File: config.mk
export PLATFORM = asap7
export DESIGN_NAME = uart_tx
export DESIGN_NICKNAME = d
export VERILOG_FILES = /design/src/rtl/uart_pkg.sv /design/src/rtl/tx_serializer.sv /design/src/rtl/uart_tx.sv
export SDC_FILE = /design/constraint.sdc
export NUM_CORES = 1
export LEC_CHECK = 0
export BUFFER_PORTS_ARGS = -buffer_cell BUFx2_ASAP7_75t_R
export CAP_MARGIN = 10
export CORE_ASPECT_RATIO = 1.1
export CORE_MARGIN = 2
export CORE_UTILIZATION = 53
export CORNER = BC
export CTS_BUF_LIST = BUFx2_ASAP7_75t_R BUFx4_ASAP7_75t_R BUFx8_ASAP7_75t_R
export DETAILED_ROUTE_END_ITERATION = 7
export GPL_TIMING_DRIVEN = 0
export HOLD_SLACK_MARGIN = 3.0
export PLACE_DENSITY = 0.79
export RECOVER_POWER = 50
export SLEW_MARGIN = 15
export SYNTH_ARGS = -nofsm -noshare
export SYNTH_HDL_FRONTEND = slang
export SYNTH_SLANG_ARGS = --single-unit
File: constraint.sdc
# times in ps, capacitances in fF
create_clock -name clk -period 150 [get_ports clk]
set_input_delay 37.5 -clock clk [delete_from_list [all_inputs] [get_ports clk]]
set_output_delay 37.5 -clock clk [all_outputs]
set_load 10 [all_outputs]
File: src/rtl/uart_pkg.sv
// Shared UART definitions: parity encoding and TX state codes.
// The RX side imports the same package so both ends agree on the parity polarity.
package uart_pkg;

    localparam logic EVEN_PARITY = 1'b0;
    localparam logic ODD_PARITY  = 1'b1;

    localparam logic [2:0] IDLE   = 3'd0;
    localparam logic [2:0] START  = 3'd1;
    localparam logic [2:0] DATA   = 3'd2;
    localparam logic [2:0] PARITY = 3'd3;
    localparam logic [2:0] STOP   = 3'd4;

    // xor_all is the reduction XOR of the data word.
    function automatic logic parity_bit(input logic parity_type, input logic xor_all);
        return (parity_type == ODD_PARITY) ? ~xor_all : xor_all;
    endfunction

endpackage

File: src/rtl/tx_serializer.sv
// Shift register and bit counter for the UART transmitter data phase.
// The shift register shifts right, so data leaves the line LSB first.
module tx_serializer #(
    parameter int width = 8
) (
    input  logic             clk,
    input  logic             rst_n,
    input  logic             load,
    input  logic             shift,
    input  logic [width-1:0] data_in,
    output logic             ser_bit,
    output logic             last_bit
);

    localparam int CntW = $clog2(width);

    logic [width-1:0] sr_q;
    logic [CntW-1:0]  cnt_q;

    always_ff @(posedge clk or negedge rst_n) begin
        if (!rst_n) begin
            sr_q  <= '0;
            cnt_q <= '0;
        end else if (load) begin
            sr_q  <= data_in;
            cnt_q <= '0;
        end else if (shift) begin
            sr_q  <= {1'b0, sr_q[width-1:1]};
            cnt_q <= cnt_q + 1'b1;
        end
    end

    // Bit that will sit in the LSB after this edge, so the caller can register it directly.
    assign ser_bit  = shift ? sr_q[1] : sr_q[0];
    assign last_bit = (cnt_q == CntW'(width - 1));

endmodule

File: src/rtl/uart_tx.sv
// UART transmitter: start bit, LSB-first data, optional parity, stop bit at one bit per clk.
// TX_out and Busy are both driven from flops loaded with the value for the next state.
module uart_tx
    import uart_pkg::*;
#(
    parameter int width = 8
) (
    input  logic             clk,
    input  logic             rst_n,
    input  logic [width-1:0] P_Data,
    input  logic             Data_Valid,
    input  logic             Par_en,
    input  logic             Parity_Type,
    output logic             TX_out,
    output logic             Busy
);

    logic [2:0] state_q, state_d;
    logic       tx_q, tx_d;
    logic       busy_q;
    logic       par_en_q;
    logic       par_bit_q;
    logic       accept;
    logic       shift;
    logic       ser_bit;
    logic       last_bit;

    assign accept = (state_q == IDLE) && Data_Valid;
    // The first data bit comes straight from the freshly loaded LSB, so no shift on START -> DATA.
    assign shift  = (state_q == DATA) && !last_bit;

    tx_serializer #(
        .width(width)
    ) u_serializer (
        .clk     (clk),
        .rst_n   (rst_n),
        .load    (accept),
        .shift   (shift),
        .data_in (P_Data),
        .ser_bit (ser_bit),
        .last_bit(last_bit)
    );

    always_comb begin
        state_d = state_q;
        case (state_q)
            IDLE:    if (Data_Valid) state_d = START;
            START:   state_d = DATA;
            DATA:    if (last_bit) state_d = par_en_q ? PARITY : STOP;
            PARITY:  state_d = STOP;
            STOP:    state_d = IDLE;
            default: state_d = IDLE;
        endcase
    end

    always_comb begin
        tx_d = 1'b1;
        case (state_d)
            IDLE:    tx_d = 1'b1;
            START:   tx_d = 1'b0;
            DATA:    tx_d = ser_bit;
            PARITY:  tx_d = par_bit_q;
            STOP:    tx_d = 1'b1;
            default: tx_d = 1'b1;
        endcase
    end

    always_ff @(posedge clk or negedge rst_n) begin
        if (!rst_n) begin
            state_q   <= IDLE;
            tx_q      <= 1'b1;
            busy_q    <= 1'b0;
            par_en_q  <= 1'b0;
            par_bit_q <= 1'b0;
        end else begin
            state_q <= state_d;
            tx_q    <= tx_d;
            busy_q  <= (state_d != IDLE);
            if (accept) begin
                par_en_q  <= Par_en;
                par_bit_q <= parity_bit(Parity_Type, ^P_Data);
            end
        end
    end

    assign TX_out = tx_q;
    assign Busy   = busy_q;

endmodule
# ---- Word-level counts from Yosys, hierarchy flattened
# Cells that the tools add are included.
dict set report totals {
  register_bits 18
  input_bits 13
  output_inout_bits 2
  word_cells 34
}
dict set report classes {
  muxes 11
  add_sub_neg 1
  n_bitwise 1
  reduce_logical 7
  eq_ne 7
}
# cell count
set ops {}
lappend ops {{$mux 8} 2}
lappend ops {{$mux 3} 5}
lappend ops {{$eq 3x2->1 const B} 4}
lappend ops {{$pmux 3 s4} 1}
lappend ops {{$reduce_xor 8->1} 1}
lappend ops {{$eq 3x1->1 const B} 2}
lappend ops {{$add 3x1->3 const B} 1}
lappend ops {{$eq 3x3->1 const B} 1}
lappend ops {{$logic_not 3->1} 1}
lappend ops {{$pmux 1 s3} 1}
lappend ops {{$reduce_bool 3->1} 1}
lappend ops {{$logic_and 1x1->1} 2}
lappend ops {{$mux 1} 2}
lappend ops {{$reduce_bool 2->1} 1}
lappend ops {{$logic_not 1->1} 1}
lappend ops {{$not 1->1} 1}

# ---- Logic depth before layout (Yosys ltp)
# Gate-level depths: netlist of run 1.
dict set report depth {
  ltp_word 5
  ltp_mapped 6
}

# ---- By module
# Synthesis of run 1 repeated with hierarchy kept, for this count alone.
dict set report unflattened {
  hier_cells 102
  area_unflattened_um2 14.799
}
# mod instances seq_area_each_um2 cells_per_inst area_each_um2
set modules_own_cells {}
lappend modules_own_cells {tx_serializer 1 4.170 58 8.515}
lappend modules_own_cells {uart_tx 1 2.654 44 6.284}

# ---- Worst setup path before layout of run 1
# Ideal clock, no wire load.
dict set report synth_timing {
  path_kind {register to register}
  start {reg u_serializer.cnt_q[0]}
  end {reg u_serializer.cnt_q[1]}
  t_arrival_ps 158.1
  n_path_buf 0
  path_slack_ps -22.7
  required_time_ps 135.4
  path_stages_with_launch 6
  synth_period_minus_slack_ps 172.7
  setup_time_ps 14.6
  cell_sequence {DFFASRHQNx1 -> NOR3x1 -> OR3x1 -> OR2x4 -> XOR2x2 -> AND2x2}
}
dict set report synth_between {
  elab_chain_cells 4
}
# element line
set synth_lines {}
lappend synth_lines {{start: declaration} tx_serializer.sv:18} ;# logic [CntW-1:0] cnt_q;
lappend synth_lines {{start signal: assignment} tx_serializer.sv:29} ;# cnt_q <= cnt_q + 1'b1;
lappend synth_lines {{parallel branches: the longest is 4 deep, another holds $add 3x1->3} n/a}
# Parallel ways; which one is timed is not known. The select of a mux whose other input is x is not followed.
# A chain may end at the register's enable or synchronous reset.

# ---- Worst setup path after layout of run 1
dict set report layout_timing {
  start {reg u_serializer.cnt_q[0]}
  end {reg tx_q (netlist: TX_out)}
}
dict set report layout_between {
  elab_chain_cells 5
}
# element line
set layout_lines {}
lappend layout_lines {{$eq 3x3->1 *} tx_serializer.sv:35} ;# assign last_bit = (cnt_q == CntW'(width - 1));
lappend layout_lines {{$mux 3 or $logic_not 1->1 (tied branches)} {uart_tx.sv:49, uart_tx.sv:30}}
lappend layout_lines {{$pmux 3 s4 or $logic_and 1x1->1 (tied branches)} {uart_tx.sv:46, uart_tx.sv:30}}
lappend layout_lines {{$eq 3x2->1, or another cell as far along} uart_tx.sv:58} ;# case (state_d)
lappend layout_lines {{$pmux 1 s3 *} uart_tx.sv:58}
lappend layout_lines {{net tx_d} uart_tx.sv:19} ;# logic tx_q, tx_d;
lappend layout_lines {{end signal: assignment} uart_tx.sv:77} ;# tx_q <= tx_d;
lappend layout_lines {{end: declaration} uart_tx.sv:19}
# Mark *: on every way through the listed nets, which the timed path passes. The rest lies on a longest branch.

==> results.yml, run 1 <==
status:
  status: "complete, but fails checks"
  violations: "negative setup slack"
final_layout:
  drive_gt1_share_pct: 46.8
  seq_area_um2: 6.82
  finalNetCount: 155
  multiInputGateArea_um2: 6.84
  n_antenna_cell: 0
  fillerInstances: 138
  final_cell_count_no_fill: 179
  area_growth_pct: 31.6
clocking:
  ctsHtreeMaxLevel: 1
  clkSinkCount: 18
  clk_latency_ps: 33
  cts_root_buffer: "BUFx2"
  numCtsBuffers: 3
  path_clk_slew_ps: 23
  cts_hold_buf: 0
  tritoncts: "done"
  cts_max_path_buffers: 2
sta:
  skew_ps: 2.35
  setup-violations-final: 11
  rsz0062_at_grt: "yes"
  slew_viol_final: 0
  tns_ps: -252
  tightest_slew_ps: 58.8
  hold_viol_final: 0
  period_needed_ps: 179
  fin_crit_sh_pct: 120
  relSlewSlack_pct: 81.6
  whs_ps: 8.65
  max_freq_ghz: 5.57
  layout_setup_ws_ps: -29.4
critical_path:
  worstSetupPathType: "reg -> reg"
  endpoint_kind: "flip-flop"
  crit_fanout: 5
  critPathLaunch: "u_serializer.cnt_q[0]"
  r2r-start: "u_serializer.cnt_q[0]"
  cp.required_ps: 171
  cp.arrival_ps: 200
  critPathLaunchType: "flip-flop"
place:
  hpwl_um: 200
  place_inst: 163
  gp_congestion: 0.503
  io_buffer_count: 14
  preCtsSetupSlack_ps: -28.3
die:
  die_x_um: 9.00
  core-area_um2: 25.2
  start_util_pct: 57.9
  die_y_um: 9.50
  die_area_um2: 85.6
  rows: 19
  ios: 15
yosys:
  synthCells: 94
  avgSynthCellArea_um2: 0.155
  ys_seq_elements: 18
  yosys_warnings: 1
  syn_area_um2: 14.6
  ys_seq_area_share_pct: 46.8
  synth_cell_types: 27
route:
  wl_um: 274
  num_vias: 1022
  drc: 0
  dr.first_iter.drc_count: 29
  antenna_left: 0
  viasPerCell: 5.71
  wl_per_cell_um: 1.53
  first_pass_iters: 2
global_routing:
  grt_max_degree: 19
  grt_pass1_vias: 988
  grt_pass1_wl_um: 436
  grt_use_total_pct: 4.00
  overflow: 0
pwr:
  power_leakage_nw: 10.3
  powerDensity_mw_per_mm2: 65100
  vdd_drop_max_v: 0.0274
  p_total_mw: 1.25
job:
  drv_cap: 0
hold_path:
  hp-class: "in -> async"
[critical path, cell delays in order (launching register included)]
cell and delay, ps:
DFFASRHQNx1 59, NOR3x1 16, OR3x2 31, BUFx6f 17
AO21x1 17, OA21x2 18, AOI21x1 8
[per-layer routing]
layer / GRT usage [%] / wire (um) / up-vias
M1: - / - / 392
M2: 7.78 / 92 / 571
M3: 8.06 / 138 / 49
M4: 2.14 / 33 / 10
M5: 1.55 / 9 / 0
M6: 0 / 0 / 0
M7: 0 / 0 / -
[state kept, by name, summed over array words and instances, names as in the netlist]
register            count
Busy                    1
TX_out                  1
par_bit_q               1
par_en_q                1
state_q                 3
u_serializer.cnt_q      3
u_serializer.sr_q       8
[synth_stat cells]
cell type	count	area share, %
DFFASRHQNx1	18	47
INVx1	9	2.7
AO21x1	8	4.8
NAND2x1	7	4.2
AO21x2	6	4.2
OA211x2	6	4.8
XNOR2x2	5	5.5
AND3x1	4	2.4
BUFx6f	3	3.0
OR3x1	3	1.8
XOR2x2	3	3.3
AND2x2	2	1.2
AND4x2	2	1.6
AOI21x1	2	1.6
NAND2x2	2	2.0
OAI21x1	2	1.6
OR4x1	2	1.4
AND5x1	1	0.80
BUFx3	1	0.60
INVx2	1	0.40
NOR2x1	1	0.60
NOR3x1	1	1.1
OA21x2	1	0.70
OR2x4	1	0.80
OR3x2	1	0.70
TIEHIx1	1	0.30
XNOR2x1	1	1.2
[layout by cell type, fill, tap and decap left out, drive strengths merged, types with 3 or more instances in the layout]
cell type	Yosys	final
BUF	4	34
DFFASRHQN	18	18
TIEHI	1	18
AO21	14	14
INV	10	10
NAND2	9	9
OA211	6	6
XNOR2	6	6
AND3	4	4
OR3	4	4
XOR2	3	3
[path summary, 6_finish.rpt]
check,end,slack [ps],cells after the start
setup / recovery,TX_out,-29,6
hold / removal,u_serializer.cnt_q[1],9,1
setup reg to reg,TX_out,-29,6
hold reg to reg,u_serializer.cnt_q[2],45,1
max in group asynchronous,TX_out,111,1
min in group clk,u_serializer.sr_q[0],18,3
[power breakdown]
group          leakage (nW)  switching [mW]  internal (mW)
combinational          7.97           0.317          0.434
sequential             2.07          0.0728          0.313
clock                 0.283          0.0567         0.0570
total                  10.3           0.446          0.804
[final cells by class]
cell class / count / share of cell area [%]
clock buffer: 4 / 2.05
sequential: 18 / 35.5
multi-input combinational: 61 / 35.6
tie: 18 / 4.10
timing repair buffer: 27 / 12.3
buffer: 3 / 2.28
tap: 38 / 5.77
inverter: 10 / 2.35
[cells by family (layout without fill, tap and decap cells)]
family          after synthesis  count (layout)  share of synthesized area [%]
compound gates               25              25                           17.7
xor+xnor                      9               9                           9.99
buf+inv                      14              44                           6.69
flops                        18              18                           46.8
other cells                   1              18                          0.300
simple gates                 27              27                           18.6
[stage by stage]
step	cell area, um^2	util (%)
after floorplan	15.3	-
final	19.2	76.2
after global placement	17.5	69.3
after detailed placement	17.5	69.3
after CTS	18.3	72.6
after global routing	19.2	76.2
[timing repair]
item                       CTS  global route
setup endpoints to repair   13            17
pin swaps                    6             6
cloned                       1             0
resized for setup            1             8
setup buffers                5             7
Note: power is estimated with default switching activity, not from simulation.
==> inputs of run 2 (changes only) <==
--- a/config.mk
+++ b/config.mk
@@ -17,6 +17,7 @@
 export HOLD_SLACK_MARGIN = 3.0
 export PLACE_DENSITY = 0.79
 export RECOVER_POWER = 50
+export SETUP_SLACK_MARGIN = 15.0
 export SLEW_MARGIN = 15
 export SYNTH_ARGS = -nofsm -noshare
 export SYNTH_HDL_FRONTEND = slang
==> results.yml, run 2 (synthesis results as in run 1) <==
status:
  status: "complete, but fails checks"
  violations: "negative setup slack"
global_routing:
  grt_max_degree: 19
  top_usage_layer: "M2"
  grt_use_total_pct: 4.18
  m2_usage_pct: 8.39
  overflow: 0
  grt_pass1_wl_um: 450
  grt_pass1_vias: 981
  grtUsagem3_pct: 8.28
  grt_use_m4_pct: 2.14
pwr:
  vdd_drop_max_v: 0.0283
  powerDensity_mw_per_mm2: 65600
  power_leakage_nw: 11.1
critical_path:
  ff2ff_path_depth: 6
  critical-path-max-stage-delay_ps: 54
  cp.required_ps: 170
  worst-path-buf-inv: 1
  crit_fanout: 5
  worstSetupPathType: "reg -> reg"
  crit_chain: "NOR3x1 > OR3x2 > BUFx6f > AO21x1 > OA21x2 > AOI21x1"
  cp.arrival_ps: 196
  cpLargestDelayFamily: "flip-flops"
  path_depth: 6
  critPathLaunchType: "flip-flop"
  cp_slowest_cell: "DFFASRHQNx1"
  endpoint_kind: "flip-flop"
final_layout:
  largestRegisters: "u_serializer.sr_q x8, state_q x3, u_serializer.cnt_q x3"
  fillerInstances: 123
  largest_reg_flops: 8
  multiInputGateArea_um2: 6.88
  area_growth_pct: 35.7
  seq_area_um2: 6.82
  drive_gt1_share_pct: 48.3
  final_cell_count_no_fill: 183
  design_area_um2: 19.8
  largest-register: "u_serializer.sr_q"
  final_cell_mix: "DFFASRHQNx1 (18), TIEHIx1 (18), BUFx2 (15), BUFx3 (12), BUFx6f (11)"
  n_antenna_cell: 0
  finalNetCount: 160
die:
  die_area_um2: 85.6
  rows: 19
  core-area_um2: 25.2
  die_y_um: 9.50
  start_util_pct: 57.9
  die_x_um: 9.00
  ios: 15
hold_path:
  hp-class: "in -> async"
route:
  wl_per_cell_um: 1.53
  dr.first_iter.drc_count: 11
  first_pass_iters: 2
  antenna_left: 0
  viasPerCell: 5.56
  drc: 0
  num_vias: 1017
  wl_um: 280
sta:
  rsz0062_at_grt: "yes"
  relSlewSlack_pct: 82.4
  slew_viol_final: 0
  period_needed_ps: 175
  max_freq_ghz: 5.71
  setup-violations-final: 11
  skew_ps: 2.20
  hold_viol_final: 0
  tns_ps: -204
  layout_setup_ws_ps: -25.3
  fin_crit_sh_pct: 117
  tightest_slew_ps: 56.2
place:
  io_buffer_count: 14
  gp_congestion: 0.513
  hpwl_um: 192
  placed_area_um2: 17.5
  place_inst: 163
clocking:
  tritoncts: "done"
  cts_root_buffer: "BUFx2"
  path_clk_slew_ps: 21
  numCtsBuffers: 3
  cts_max_path_buffers: 2
  clk_latency_ps: 33
  clkSinkCount: 18
  ctsHtreeMaxLevel: 1
job:
  drv_cap: 0
-- run 2: cell types whose count changed in the layout (fill, tap and decap cells not counted) --
cell	before	now
NOR2x2	0	1
AO21x2	7	6
BUFx6f	6	11
AO21x1	7	8
BUFx8	1	0
NOR2x1	1	0
-- run 2: routing by layer --
metal  wire length (um)  vias to the layer above
M1                    -                      401
M2                  102                      565
M3                  142                       44
M4                   26                        7
M5                    8                        0
M6                    0                        0
M7                    0                        -
-- run 2: final timing paths --
| kind | startpoint | endpoint | slack (ps) |
|---|---|---|---|
| setup / recovery | u_serializer.cnt_q[1] | TX_out | -25 |
| hold / removal | rst_n | state_q[1] | 9 |
| setup reg to reg | u_serializer.cnt_q[1] | TX_out | -25 |
| hold reg to reg | par_bit_q | par_bit_q | 55 |
| max in group asynchronous | rst_n | TX_out | 112 |
| min in group clk | P_Data[7] | u_serializer.sr_q[7] | 18 |
-- run 2: final cells by class --
| type | instances | share of cell area (%) |
|---|---|---|
| buffer | 4 | 2.65 |
| clock buffer | 3 | 1.10 |
| inverter | 10 | 2.28 |
| multi-input combinational | 61 | 34.8 |
| sequential | 18 | 34.5 |
| tap | 38 | 5.60 |
| tie | 18 | 3.98 |
| timing repair buffer | 31 | 15.2 |
-- run 2: what timing repair did --
action,CTS,global route
hold buffers,0,0
pin swaps,15,14
cloned,2,0
gates resized for setup,16,2
setup buffers,12,3
endpoints found under the setup margin,19,19
hold endpoints to repair,0,0
-- run 2: where the power goes --
group	internal, mW	switching, mW	leakage, nW
Sequential	0.313	0.0722	2.07
Clock	0.0274	0.0536	0.130
Combinational	0.492	0.340	8.85
-- run 2: through the flow --
step           hold WS (ps)  power (mW)  setup slack (ps)  util (%)
2_1_floorplan          11.7       0.959             -19.4         -
4_1_cts                9.45        1.27             -24.8      77.3
6_report               9.09        1.30             -25.3      78.5
3_3_place_gp           44.1        1.02             -27.7      69.3
5_1_grt                9.86        1.33             -28.2      78.5
3_5_place_dp           45.3        1.03             -28.0      69.3
==> inputs of run 3 (changes only) <==
--- a/config.mk
+++ b/config.mk
@@ -5,20 +5,22 @@
 export SDC_FILE = /design/constraint.sdc
 export NUM_CORES = 1
 export LEC_CHECK = 0
-export BUFFER_PORTS_ARGS = -buffer_cell BUFx2_ASAP7_75t_R
 export CAP_MARGIN = 10
 export CORE_ASPECT_RATIO = 1.1
 export CORE_MARGIN = 2
-export CORE_UTILIZATION = 53
+export CORE_UTILIZATION = 55
 export CORNER = BC
 export CTS_BUF_LIST = BUFx2_ASAP7_75t_R BUFx4_ASAP7_75t_R BUFx8_ASAP7_75t_R
 export DETAILED_ROUTE_END_ITERATION = 7
+export DONT_BUFFER_PORTS = 1
 export GPL_TIMING_DRIVEN = 0
 export HOLD_SLACK_MARGIN = 3.0
-export PLACE_DENSITY = 0.79
+export PLACE_DENSITY = 0.76
 export RECOVER_POWER = 50
 export SETUP_SLACK_MARGIN = 15.0
 export SLEW_MARGIN = 15
 export SYNTH_ARGS = -nofsm -noshare
 export SYNTH_HDL_FRONTEND = slang
+export SYNTH_HIERARCHICAL = 1
+export SYNTH_MINIMUM_KEEP_SIZE = 0
 export SYNTH_SLANG_ARGS = --single-unit
==> results.yml, run 3 <==
pwr:
  power_leakage_nw: 10.0
  p_int_mw: 0.729
  switching_share_pct: 36.9
  seq_power_share_pct: 32.0
  power.switching_mw: 0.425
  powerDensity_mw_per_mm2: 60500
  vdd_drop_max_v: 0.0209
  pwr-share-comb_pct: 60.9
  clkPwrFrac_pct: 7.1
die:
  core-area_um2: 24.9
  die_y_um: 9.44
  die_x_um: 8.95
  die_area_um2: 84.4
  rows: 19
  ios: 15
  start_util_pct: 59.4
critical_path:
  worstSetupPathType: "reg -> reg"
  regToRegSetupSlack_ps: -41
  ff2ff_path_depth: 11
  r2r-start: "u_serializer/cnt_q[1]"
  crit_fanout: 5
  crit_chain: "OR3x1 > INVx1 > INVx1 > AND3x1 > BUFx6f > AND2x4 > AOI21x1 > INVx1 > AO21x1 > OA21x2 > AOI21x1"
  cpLargestDelayFamily: "simple AND/OR/NAND/NOR gates"
  critPathLaunchType: "flip-flop"
  r2r-end: "TX_out"
  cp.required_ps: 171
  cp.arrival_ps: 212
  worst-path-buf-inv: 4
  critical-path-max-stage-delay_ps: 46
  cp_slowest_cell: "DFFASRHQNx1"
  path_depth: 11
  endpoint_kind: "flip-flop"
  critPathLaunch: "u_serializer/cnt_q[1]"
  worst_path_most_repeated_cell: "INVx1"
yosys:
  synth_top_area_share_pct: 46.1
  avgSynthCellArea_um2: 0.145
  syn_area_um2: 14.8
  yosys_warnings: 33
  synth_ff_type: "DFFASRHQNx1"
  synthTopCellsByArea: "DFFASRHQNx1 (46%), AO21x1 (5.9%), INVx1 (4.7%), OA211x2 (4.7%), XNOR2x2 (4.3%)"
  ys_seq_elements: 18
  synth_largest_area_cell: "DFFASRHQNx1"
  synthArstFlopShare_pct: 100
  synthCells: 102
  ys_seq_area_share_pct: 46.1
  synth_cell_types: 24
  yosysMostFrequentCell: "DFFASRHQNx1"
  synth_common_cells: "DFFASRHQNx1 (18), INVx1 (16), AO21x1 (10)"
clocking:
  tritoncts: "done"
  clkSinkCount: 18
  path_clk_slew_ps: 21
  cts_root_buffer: "BUFx2"
  ctsHtreeMaxLevel: 1
  clk_latency_ps: 33
  cts_max_path_buffers: 2
  numCtsBuffers: 3
route:
  antenna_left: 0
  drc: 0
  wl_m3_um: 136
  wl_per_cell_um: 1.45
  viasPerCell: 5.52
  num_vias: 1000
  routed-wl-m4_um: 38
  dr.first_iter.drc_count: 9
  first_pass_iters: 2
  wl_um: 263
  wl_m2_um: 80
final_layout:
  n_antenna_cell: 0
  largest-register: "u_serializer/sr_q"
  final_cell_mix: "DFFASRHQNx1 (18), TIEHIx1 (18), INVx1 (13), BUFx2 (12), BUFx3 (11)"
  finalNetCount: 158
  area_growth_pct: 28.9
  drive_gt1_share_pct: 40.6
  largest_reg_flops: 8
  fin_util_pct: 76.5
  largestRegisters: "u_serializer/sr_q x8, state_q x3, u_serializer/cnt_q x3"
sta:
  whs_ps: 4.87
  rsz0062_at_grt: "yes"
  fin_crit_sh_pct: 127
  max_freq_ghz: 5.24
  tns_ps: -361
  skew_ps: 2.35
  layout_setup_ws_ps: -40.8
  tightest_slew_ps: 61.6
  slew_viol_final: 0
  setup-violations-final: 12
  hold_viol_final: 0
  relSlewSlack_pct: 80.8
  period_needed_ps: 191
global_routing:
  grt_pass1_vias: 991
  overflow: 0
  grt_use_total_pct: 4.03
  grt_pass1_wl_um: 429
  grt_max_degree: 19
place:
  gp_congestion: 0.520
  preCtsSetupSlack_ps: -58.1
  hpwl_um: 189
  io_buffer_count: 0
job:
  drv_cap: 0
hold_path:
  hold_start: "P_Data[3]"
  hold_end: "u_serializer/sr_q[3]"
  hp-class: "in -> reg"
  hold-path-cell-count: 1
status:
  violations: "negative setup slack"
  status: "complete, but fails checks"
-- run 3: cell types whose count changed in the layout (fill, tap and decap cells not counted), sizes merged, moves of 2 or more --
cell	previous run	this run
OR4	2	0
NOR2	1	7
AO21	14	12
AO22	0	2
INV	10	16
OR3	4	2
AND2	2	6
BUF	38	29
-- run 3: layout make-up --
cell class,count,area [um^2]
plain buffers,4,0.700
clock buffers,3,0.219
fillers,125,5.86
inverters,16,0.773
multi-input cells,62,6.75
flip-flops and latches,18,6.82
well taps,38,1.11
tie cells,18,0.787
repair buffers,22,1.91
-- run 3: cells by family after synthesis --
kind of cell	count (synthesis)	share of synthesized area (%)
AND/OR/NAND/NOR	28	17.1
AO/OA/AOI/OAI	25	17.5
buffers and inverters	20	8.57
flip-flops	18	46.1
XOR/XNOR	9	10.0
other	2	0.591
-- run 3: power by group through the flow --
stage	sequential (mW)	combinational, mW	clock [mW]
final	0.369	0.703	0.0817
after detailed placement	0.388	0.543	0
after CTS	0.369	0.688	0.0811
after floorplan	0.380	0.510	0
after global routing	0.373	0.727	0.0875
after global placement	0.386	0.537	0
-- run 3: layer usage --
layer | share of wire, % | vias up | global-route usage (%)
M4 | 14 | 7 | 2.88
M2 | 30 | 551 | 6.61
M6 | 0 | 0 | 0
M7 | 0 | - | 0
M5 | 2.7 | 0 | 1.47
M3 | 52 | 58 | 8.70
M1 | - | 384 | -
-- run 3: what timing repair did --
item,in CTS,in global routing
setup buffers,11,1
hold buffers,5,3
hold endpoints to repair,22,3
setup endpoints to repair,19,17
cloned,2,0
gates resized for setup,12,0
pin swaps,4,4
-- run 3: worst max path at each step --
stage | to | slack [ps]
global placement | TX_out | -57
detailed placement | TX_out | -58
finish | TX_out | -41
floorplan | TX_out | -48
global route | TX_out | -47
CTS | TX_out | -40
-- run 3: metrics by stage --
stage	power (mW)	instances	instance area, um^2
3_5_place_dp	0.931	156	16.7
5_1_grt	1.19	181	19.1
2_1_floorplan	0.890	118	15.6
3_3_place_gp	0.923	156	16.7
4_1_cts	1.14	177	18.8
6_report	1.15	181	19.1
